<file path="config.mk">
export PLATFORM = asap7
export DESIGN_NAME = berexp_cmp_stream
export DESIGN_NICKNAME = d
export VERILOG_FILES = /design/src/rtl/berexp_cmp_stream_pkg.sv /design/src/rtl/berexp_cmp_stream_zshift.sv /design/src/rtl/berexp_cmp_stream.sv
export SDC_FILE = /design/constraint.sdc
export NUM_CORES = 1
export LEC_CHECK = 0
export ABC_CLOCK_PERIOD_IN_PS = 310
export BUFFER_PORTS_ARGS = -buffer_cell BUFx4_ASAP7_75t_R
export CORE_ASPECT_RATIO = 1.2
export CORE_MARGIN = 0.75
export CORE_UTILIZATION = 58
export CORNER = BC
export CTS_BUF_LIST = BUFx4_ASAP7_75t_R
export CTS_CLUSTER_DIAMETER = 20
export DETAILED_ROUTE_END_ITERATION = 8
export MAX_ROUTING_LAYER = M5
export PLACE_DENSITY_LB_ADDON = 0.3
export REMOVE_ABC_BUFFERS = 1
export SYNTH_ARGS = -nofsm -noshare
export SYNTH_HDL_FRONTEND = slang
export SYNTH_SLANG_ARGS = --single-unit
</file>
<file path="constraint.sdc">
# times in ps, capacitances in fF
create_clock -name clk -period 310 [get_ports clk]
set_input_delay 0 -clock clk [delete_from_list [all_inputs] [get_ports clk]]
set_output_delay 0 -clock clk [all_outputs]
set_load 1 [all_outputs]
</file>
<file path="src/rtl/berexp_cmp_stream_pkg.sv">
// -----------------------------------------------------------------------------
// berexp_pkg
// Shared definitions for the Bernoulli-exp decision back-end of the Falcon
// sampler.
//   berexp_cmp_state_t : compare-stream FSM states
//   POW_2_63           : 2^63 as a 64-bit unsigned constant
//   INV_LN_2           : 1/ln(2) in unsigned Q1.63 (rounded)
//   LN_2               : ln(2) in unsigned Q0.64 (rounded)
//   nbytes()           : number of random bytes needed to cover a z word
// -----------------------------------------------------------------------------
package berexp_pkg;

    typedef enum logic [1:0] {
        IDLE = 2'd0,
        LOAD = 2'd1,
        CMP  = 2'd2,
        DONE = 2'd3
    } berexp_cmp_state_t;

    localparam logic [63:0] POW_2_63 = 64'h8000_0000_0000_0000;
    localparam logic [63:0] INV_LN_2 = 64'hB8AA_3B29_5C17_F0BC;
    localparam logic [63:0] LN_2     = 64'hB172_17F7_D1CF_79AC;

    // z is compared one random byte at a time, MSB byte first.
    function automatic int nbytes(input int z_w, input int byte_w);
        return z_w / byte_w;
    endfunction

endpackage

</file>
<file path="src/rtl/berexp_cmp_stream_zshift.sv">
// -----------------------------------------------------------------------------
// berexp_zshift
// Purely combinational z former: z = ((2*exp - 1) mod 2^(Z_W+1)) >> min(s, Z_W-1),
// truncated to Z_W bits. exp = 0 wraps to an all-ones z before the shift.
// Ports:
//   exp_i : Z_W-bit unsigned fixed-point ApproxExp result
//   s_i   : S_W-bit unsigned shift amount (saturated here to Z_W-1)
//   z_o   : Z_W-bit comparison threshold
// -----------------------------------------------------------------------------
module berexp_zshift #(
    parameter int Z_W = 64,
    parameter int S_W = 8
) (
    input  logic [Z_W-1:0] exp_i,
    input  logic [S_W-1:0] s_i,
    output logic [Z_W-1:0] z_o
);

    localparam int SH_W = (Z_W > 1) ? $clog2(Z_W) : 1;
    localparam int CW   = (S_W > 32) ? S_W : 32;

    logic [CW-1:0]   s_ext;
    logic [SH_W-1:0] s_sat;
    logic [Z_W:0]    twice_m1;

    // Widen before comparing so any S_W works against the Z_W-1 limit.
    assign s_ext = CW'(s_i);
    assign s_sat = (s_ext >= CW'(Z_W - 1)) ? SH_W'(Z_W - 1) : SH_W'(s_ext);

    // One extra bit keeps the doubled value exact; the subtraction wraps
    // modulo 2^(Z_W+1), which is what makes exp = 0 produce all ones.
    assign twice_m1 = {exp_i, 1'b0} - {{Z_W{1'b0}}, 1'b1};
    assign z_o      = Z_W'(twice_m1 >> s_sat);

endmodule

</file>
<file path="src/rtl/berexp_cmp_stream.sv">
// -----------------------------------------------------------------------------
// berexp_cmp_stream
// Stream-driven Bernoulli-exp decision: w = (random < z), where z is formed
// from an ApproxExp result and a shift, and the random number arrives MSB
// byte first on a handshaked byte stream.
// Ports:
//   clk, rst    : clock (rising edge), asynchronous active-low reset
//   din_val_i / din_rdy_o : operand handshake carrying exp_i and s_i
//   exp_i       : Z_W-bit ApproxExp result
//   s_i         : S_W-bit shift amount
//   rnd_val_i / rnd_rdy_o : random byte handshake carrying rnd_i
//   rnd_i       : BYTE_W-bit random byte
//   dout_val_o / dout_rdy_i : result handshake carrying w_o and nbytes_o
//   w_o         : Bernoulli decision
//   nbytes_o    : random bytes consumed for this result (1..NB)
//   state_o     : current FSM state (debug visibility)
//
// Handshake rule for all three channels: a transfer happens on a rising clk
// edge where valid and ready are both 1; a producer holding valid keeps its
// payload stable until that edge.
// -----------------------------------------------------------------------------
module berexp_cmp_stream
    import berexp_pkg::*;
#(
    parameter int Z_W        = 64,
    parameter int BYTE_W     = 8,
    parameter int CONST_TIME = 0,
    parameter int S_W        = 8,
    localparam int NB        = nbytes(Z_W, BYTE_W),
    localparam int NBW       = $clog2(NB + 1)
) (
    input  logic              clk,
    input  logic              rst,
    input  logic              din_val_i,
    output logic              din_rdy_o,
    input  logic [Z_W-1:0]    exp_i,
    input  logic [S_W-1:0]    s_i,
    input  logic              rnd_val_i,
    output logic              rnd_rdy_o,
    input  logic [BYTE_W-1:0] rnd_i,
    output logic              dout_val_o,
    input  logic              dout_rdy_i,
    output logic              w_o,
    output logic [NBW-1:0]    nbytes_o,
    output logic [1:0]        state_o
);

    localparam int SH_W = (Z_W > 1) ? $clog2(Z_W) : 1;
    localparam int IW   = (NB > 1) ? $clog2(NB) : 1;
    localparam int CW   = (S_W > 32) ? S_W : 32;

    berexp_cmp_state_t state;
    logic              rel_q;      // set on the first clock after reset release
    logic [Z_W-1:0]    exp_q;
    logic [SH_W-1:0]   s_q;
    logic [Z_W-1:0]    z_q;
    logic [Z_W-1:0]    z_next;
    logic [IW-1:0]     idx;
    logic              decided;
    logic              w_q;
    logic [NBW-1:0]    cnt;

    logic [CW-1:0]     s_ext;
    logic [SH_W-1:0]   s_sat;
    logic [BYTE_W-1:0] z_bytes [NB];
    logic [BYTE_W-1:0] cur_byte;
    logic              differ;
    logic              rnd_lt;
    logic              in_fire;

    // Shift saturation applied at accept so only SH_W bits are stored.
    assign s_ext = CW'(s_i);
    assign s_sat = (s_ext >= CW'(Z_W - 1)) ? SH_W'(Z_W - 1) : SH_W'(s_ext);

    berexp_zshift #(
        .Z_W (Z_W),
        .S_W (SH_W)
    ) u_zshift (
        .exp_i (exp_q),
        .s_i   (s_q),
        .z_o   (z_next)
    );

    // Byte 0 is the most significant byte of z.
    for (genvar k = 0; k < NB; k++) begin : g_bytes
        assign z_bytes[k] = z_q[Z_W-1-k*BYTE_W -: BYTE_W];
    end

    assign cur_byte = z_bytes[idx];
    assign differ   = (rnd_i != cur_byte);
    assign rnd_lt   = (rnd_i < cur_byte);

    // In DONE the input side opens only when the result leaves in the same
    // cycle, so a new operand can follow without a bubble.
    always_comb begin
        din_rdy_o = 1'b0;
        if (rel_q) begin
            if (state == IDLE)
                din_rdy_o = 1'b1;
            else if (state == DONE)
                din_rdy_o = dout_rdy_i;
        end
    end

    assign in_fire    = din_val_i & din_rdy_o;
    assign rnd_rdy_o  = (state == CMP);
    assign dout_val_o = (state == DONE);
    assign w_o        = w_q;
    assign nbytes_o   = cnt;
    assign state_o    = state;

    always_ff @(posedge clk or negedge rst) begin
        if (!rst) begin
            state   <= IDLE;
            rel_q   <= 1'b0;
            exp_q   <= '0;
            s_q     <= '0;
            z_q     <= '0;
            idx     <= '0;
            decided <= 1'b0;
            w_q     <= 1'b0;
            cnt     <= '0;
        end else begin
            rel_q <= 1'b1;
            case (state)
                IDLE: begin
                    if (in_fire) begin
                        exp_q <= exp_i;
                        s_q   <= s_sat;
                        state <= LOAD;
                    end
                end
                LOAD: begin
                    z_q     <= z_next;
                    idx     <= '0;
                    decided <= 1'b0;
                    w_q     <= 1'b0;
                    cnt     <= '0;
                    state   <= CMP;
                end
                CMP: begin
                    if (rnd_val_i) begin
                        cnt <= cnt + NBW'(1);
                        // First differing byte decides; later ones are ignored.
                        if (differ && !decided) begin
                            w_q     <= rnd_lt;
                            decided <= 1'b1;
                        end
                        if (differ && (CONST_TIME == 0))
                            state <= DONE;
                        else if (idx == IW'(NB - 1))
                            state <= DONE;  // undecided here means equal: w stays 0
                        else
                            idx <= idx + IW'(1);
                    end
                end
                DONE: begin
                    if (dout_rdy_i) begin
                        if (in_fire) begin
                            exp_q <= exp_i;
                            s_q   <= s_sat;
                            state <= LOAD;
                        end else begin
                            state <= IDLE;
                        end
                    end
                end
                default: state <= IDLE;
            endcase
        end
    end

endmodule

</file>
==> impl_metrics.ini, run 1 <==
[setup_path]
cp-end-kind = flop
crit_path_cell_trace = BUFx3, AND5x2, BUFx6f, NAND3x2, OR3x2, OR4x1, AO33x2, AO211x2, BUFx3, AOI22x1, AND2x2, NOR2x1, AO221x1
path_max_fanout = 4
setup.worst_path.class = reg -> reg
critPathMostFrequentCell = BUFx3
reg2regPathDepth = 13
slowest_stage = DFFASRHQNx1
arrival_ps = 396
crit_required_ps = 368
slowest_delay_ps = 51
critPathBufInv = 3
startpoint_type = flop
worstSetupPathDepth = 13
path_delay_family = simple AND/OR/NAND/NOR gates

[synthesis]
synth_warnings = 1
async_flop_share_pct = 100
syn_area_per_cell_um2 = 0.122
yosys.area.top_type = DFFASRHQNx1
synth-seq-cells = 146
seq_area_frac_synth_pct = 23.7
ys_types = 48
synth_top_flop_cell = DFFASRHQNx1
synth_area_leaders = DFFASRHQNx1 24%, AO21x1 8.0%, AND3x1 6.4%
netlist_instances = 1914
synth_top_area_share_pct = 23.7
syn_area_um2 = 233

[layout]
mostFrequentLayoutCell = BUFx3
final-seq-area_um2 = 55.3
final-instance-count-excl-fill = 2855
area_delta_synth_final_pct = 31.7
multi_input_area_um2 = 162
final_cell_mix = 311 x BUFx3, 309 x BUFx2, 208 x AO21x1, 156 x AND3x1, 147 x TIEHIx1
fin_area_um2 = 307
fillers = 1816
antenna_cells = 0
nets = 2766
drive_above_1_share_pct = 46.5

[clock_network]
h-tree-depth = 4
cts_tree = done
cts_buffers = 17
insertion_delay_ps = 64
clockRootBuffer = BUFx4
clkSinkCount = 146
clockBufferDepth = 2
path_clk_slew_ps = 21

[grt]
grt_use_total_pct = 24.9
grt_pass1_vias = 21300
grt_pass1_wl_mm = 11.3
grt_max_degree = 61
overflow = 0

[place]
place_area_um2 = 269
place_congestion = 0.785
hpwl_mm = 5.33
dp.cells = 2447
dp_slack_ps = -32.4
io_buffer_count = 94

[sta]
rsz0062_at_grt = yes
fin_crit_sh_pct = 109
period_needed_ps = 338
tightest_slew_ps = 192
fin_setup_tns_ps = -1177
slew_headroom_pct = 40.0
hold_viol = 0
timing.fmax_ghz = 2.96
final.setup_skew_ps = 6.60
setup_violations = 59
drv_slew = 0
setup_slack_ps = -27.8

[route]
vias_per_cell = 8.43
vias = 24100
routed_wirelength_mm = 7.59
drtPass1Iterations = 6
drc = 0
drtIter0Drc = 729
wl_per_cell_um = 2.66
antenna_left = 0

[pwr]
ir_worst_vdd_mv = 10.3
pwr-share-seq_pct = 14.0
p_int_uw = 4790
power-per-cell-area_mw_per_mm2 = 29700
p_switching_uw = 4340
combPwrFrac_pct = 80.9
switching_share_pct = 47.6
p_leak_uw = 0.196
clkPwrFrac_pct = 5.1

[die]
start_util_pct = 58.3
row_count = 81
die_w_um = 19.8
core_um2 = 400
die_area_um2 = 465
ios = 95
die_y_um = 23.5

[flow_run]
cap_violations = 0

[status]
failed_checks = negative setup slack
status = finished, violations left

[hold_path]
holdPathStages = 6
hp-class = in -> reg
==> synth_stat cells (16+ instances only) <==
| cell | number |
|---|---|
| OR3x1 | 84 |
| XNOR2x2 | 25 |
| OR5x1 | 21 |
| DFFASRHQNx1 | 146 |
| AO21x1 | 214 |
| OAI21x1 | 32 |
| AND2x2 | 97 |
| BUFx3 | 17 |
| BUFx2 | 150 |
| AND5x1 | 32 |
| OR2x2 | 36 |
| AOI21x1 | 43 |
| AND4x1 | 88 |
| AO221x1 | 31 |
| NAND2x1 | 121 |
| OR4x1 | 43 |
| AOI221x1 | 16 |
| OA211x2 | 76 |
| AOI211x1 | 22 |
| OA21x2 | 59 |
| AND3x1 | 172 |
| NAND3x1 | 28 |
| AO32x1 | 22 |
| INVx1 | 135 |
| OAI22x1 | 22 |
| NOR2x1 | 50 |
==> routing by layer <==
layer | vias up | wire, um | GRT usage [%]
M1 | 8586 | - | -
M6 | 0 | 0 | -
M4 | 311 | 1040 | 3.15
M2 | 12600 | 2170 | 40.6
M5 | 0 | 346 | 5.67
M7 | - | 0 | -
M3 | 2532 | 4040 | 43.0
==> tightest hold or removal path, stage by stage <==
cell	delay [ps]
BUFx2	10
BUFx2	12
BUFx4	17
BUFx2	12
AO21x1	14
BUFx2	13
==> area by class of cell <==
| type | count | share of cell area (%) |
|---|---|---|
| Timing Repair Buffer | 781 | 22.6 |
| Tap cell | 162 | 1.54 |
| Clock inverter | 14 | 0.617 |
| Sequential cell | 146 | 18.0 |
| Multi-Input combinational cell | 1453 | 52.7 |
| Tie cell | 147 | 2.09 |
| Inverter | 135 | 1.95 |
| Clock buffer | 17 | 0.564 |
==> sequential cells by signal, summed over array words and instances, names as in the netlist <==
register  flops
rel_q         1
state_o       2
decided       1
w_o           1
z_bytes      64
idx           3
exp_q        64
s_q           6
nbytes_o      4
==> repair_timing <==
| item | CTS | global route |
|---|---|---|
| gates cloned | 1 | 2 |
| endpoints found under the hold margin | 133 | 0 |
| pin swaps | 73 | 64 |
| setup buffers | 32 | 34 |
| setup endpoints to repair | 61 | 63 |
| hold buffers | 309 | 0 |
| gates resized for setup | 96 | 25 |
==> cell families after synthesis <==
family / count (synthesis) / share of synthesized area, %
DFF: 146 / 23.7
buffers and inverters: 314 / 8.59
other: 1 / 0.0187
xor gates and xnor gates: 29 / 1.99
and+or+nand+nor: 787 / 32.7
AOI/OAI and AO/OA: 633 / 32.8
adders and majority gates: 4 / 0.225
==> metrics by stage <==
stage          util [%]  hold WS (ps)  power, uW
6_report           76.8          1.41       9130
3_3_place_gp       67.3          19.2       7820
3_5_place_dp       67.3          18.9       7900
2_1_floorplan         -         -16.9       6270
4_1_cts            75.7         0.467       8820
5_1_grt            76.8        0.0955       9320
==> power by group through the flow <==
stage,combinational [uW],clock [uW],sequential (uW)
final,7380,469,1280
after global routing,7540,487,1290
after CTS,7090,460,1270
after detailed placement,6610,0,1290
after global placement,6540,0,1280
after floorplan,4620,0,1650
==> path summary, 6_finish.rpt <==
path | start | end | slack (ps)
setup / recovery | exp_q[4] | z_bytes[19] | -28
hold reg to reg | z_bytes[49] | z_bytes[49] | 39
min in group asynchronous | rst | exp_q[12] | 7
setup reg to reg | exp_q[4] | z_bytes[19] | -28
max in group asynchronous | rst | exp_q[59] | 258
hold / removal | exp_i[30] | exp_q[30] | 1
Note: power is estimated with default switching activity, not from simulation.
==> run 2, diff against run 1 <==
--- a/config.mk
+++ b/config.mk
@@ -7,9 +7,11 @@
 export LEC_CHECK = 0
 export ABC_CLOCK_PERIOD_IN_PS = 310
 export BUFFER_PORTS_ARGS = -buffer_cell BUFx4_ASAP7_75t_R
+export CELL_PAD_IN_SITES_DETAIL_PLACEMENT = 1
+export CELL_PAD_IN_SITES_GLOBAL_PLACEMENT = 1
 export CORE_ASPECT_RATIO = 1.2
 export CORE_MARGIN = 0.75
-export CORE_UTILIZATION = 58
+export CORE_UTILIZATION = 40
 export CORNER = BC
 export CTS_BUF_LIST = BUFx4_ASAP7_75t_R
 export CTS_CLUSTER_DIAMETER = 20
==> impl_metrics.ini, run 2 (same netlist as run 1, synthesis figures left out) <==
[layout]
utilization_pct = 54.1
fillers = 4318
mostFrequentLayoutCell = BUFx3
area_delta_synth_final_pct = 33.7
final_cell_mix = 337 x BUFx3, 321 x BUFx2, 206 x AO21x1, 155 x AND3x1, 147 x TIEHIx1
final-instance-count-excl-fill = 2926
final-seq-area_um2 = 55.3
antenna_cells = 0
multi_input_area_um2 = 162
drive_above_1_share_pct = 47.4
nets = 2805

[sta]
rsz0062_at_grt = yes
fin_crit_sh_pct = 111
setup_slack_ps = -33.1
timing.fmax_ghz = 2.91
tightest_slew_ps = 175
holdWs_ps = 6.76
drv_slew = 0
hold_viol = 0
period_needed_ps = 343
setup_violations = 59
slew_headroom_pct = 45.3
final.setup_skew_ps = 6.06

[setup_path]
r2r-end = z_bytes[2]
crit_path_cell_trace = BUFx3, AND4x2, AND3x4, NAND3x2, BUFx6f, OR4x1, AND3x1, OA33x2, AO21x1, OA222x2, OA211x2, OR3x1
arrival_ps = 403
critPathBufInv = 2
path_max_fanout = 5
slowest_stage = DFFASRHQNx1
setup.worst_path.class = reg -> reg
startpoint_type = flop
slowest_delay_ps = 53
r2r_slack_ps = -33
reg2regPathDepth = 12
cp-end-kind = flop
regToRegStartpoint = exp_q[4]
crit_required_ps = 369
path_delay_family = simple AND/OR/NAND/NOR gates

[route]
drtIter0Drc = 718
drtPass1Iterations = 6
vias = 23900
wl_per_cell_um = 2.94
routed_wirelength_mm = 8.61
antenna_left = 0
wl_m2_mm = 2.91
vias_per_cell = 8.18
wl_m4_um = 718
drc = 0
wl_m3_mm = 4.69

[status]
status = finished, violations left
failed_checks = negative setup slack

[hold_path]
min_from = rnd_i[0]
holdPathStages = 7
hp-class = in -> reg
hold_end = idx[2]

[grt]
grt_max_degree = 64
grt_pass1_vias = 22200
grt_use_total_pct = 20.1
grt_pass1_wl_mm = 12.8
overflow = 0

[clock_network]
cts_buffers = 17
cts_tree = done
clockBufferDepth = 2
clockRootBuffer = BUFx4
clkSinkCount = 146
insertion_delay_ps = 64
path_clk_slew_ps = 21
h-tree-depth = 4

[pwr]
p_leak_uw = 0.199
ir_worst_vdd_mv = 7.82
power-per-cell-area_mw_per_mm2 = 30100

[die]
die_y_um = 28.0
row_count = 97
core_um2 = 577
die_w_um = 23.6
start_util_pct = 40.5
ios = 95
die_area_um2 = 659

[place]
hpwl_mm = 6.32
dp.cells = 2531
place_congestion = 0.723
io_buffer_count = 94

[flow_run]
cap_violations = 0
[run 2: area by class of cell]
| type | instances | area share (%) |
|---|---|---|
| clock inverter | 14 | 0.686 |
| timing repair buffer | 819 | 23.2 |
| tap | 194 | 1.81 |
| tie | 147 | 2.06 |
| multi-input combinational | 1454 | 52.0 |
| sequential | 146 | 17.7 |
| inverter | 135 | 1.91 |
| clock buffer | 17 | 0.556 |
[run 2: tightest hold or removal path, cell delays in order]
cell and delay, ps:
BUFx2 10, BUFx4 17, NAND2x1 6, NAND3x1 14, BUFx6f 16, OR4x1 13
AOI21x1 7
[run 2: per-layer routing]
layer	vias to the layer above	track usage, %	share of wire, %
M7	-	-	0
M6	0	-	0
M5	0	4.00	3.3
M4	197	2.54	8.3
M3	1622	35.2	55
M2	13400	32.6	34
M1	8667	-	-
[run 2: what timing repair did]
action,CTS,global route
endpoints found under the hold margin,179,16
setup buffers,24,18
pin swaps,104,65
hold buffers,318,2
endpoints found under the setup margin,63,63
gates resized for setup,75,39
gates cloned,3,0
[run 2: report_power, final]
part | switching, uW | total (uW) | internal [uW]
clock | 317 | 480 | 163
sequential | 251 | 1280 | 1030
combinational | 3920 | 7650 | 3730
[run 2: metrics by stage]
stage	setup WS [ps]	setup TNS (ps)	cell area [um^2]	power, uW
6_report	-33.1	-1279	312	9410
4_1_cts	-27.6	-1093	308	9170
2_1_floorplan	-423	-32576	226	6270
3_5_place_dp	-32.1	-1362	276	8240
3_3_place_gp	-28.8	-1161	276	8160
5_1_grt	-35.7	-1504	312	9650
[run 2: worst max path at each step]
stage | from | endpoint | slack [ps] | cells after the start
3_5_place_dp | exp_q[1] | z_bytes[33] | -32 | 12
3_3_place_gp | exp_q[1] | z_bytes[40] | -29 | 13
5_1_grt | exp_q[6] | z_bytes[2] | -36 | 12
2_1_floorplan | s_q[0] | z_bytes[9] | -423 | 9
4_1_cts | exp_q[6] | z_bytes[2] | -28 | 12
6_report | exp_q[4] | z_bytes[2] | -33 | 12
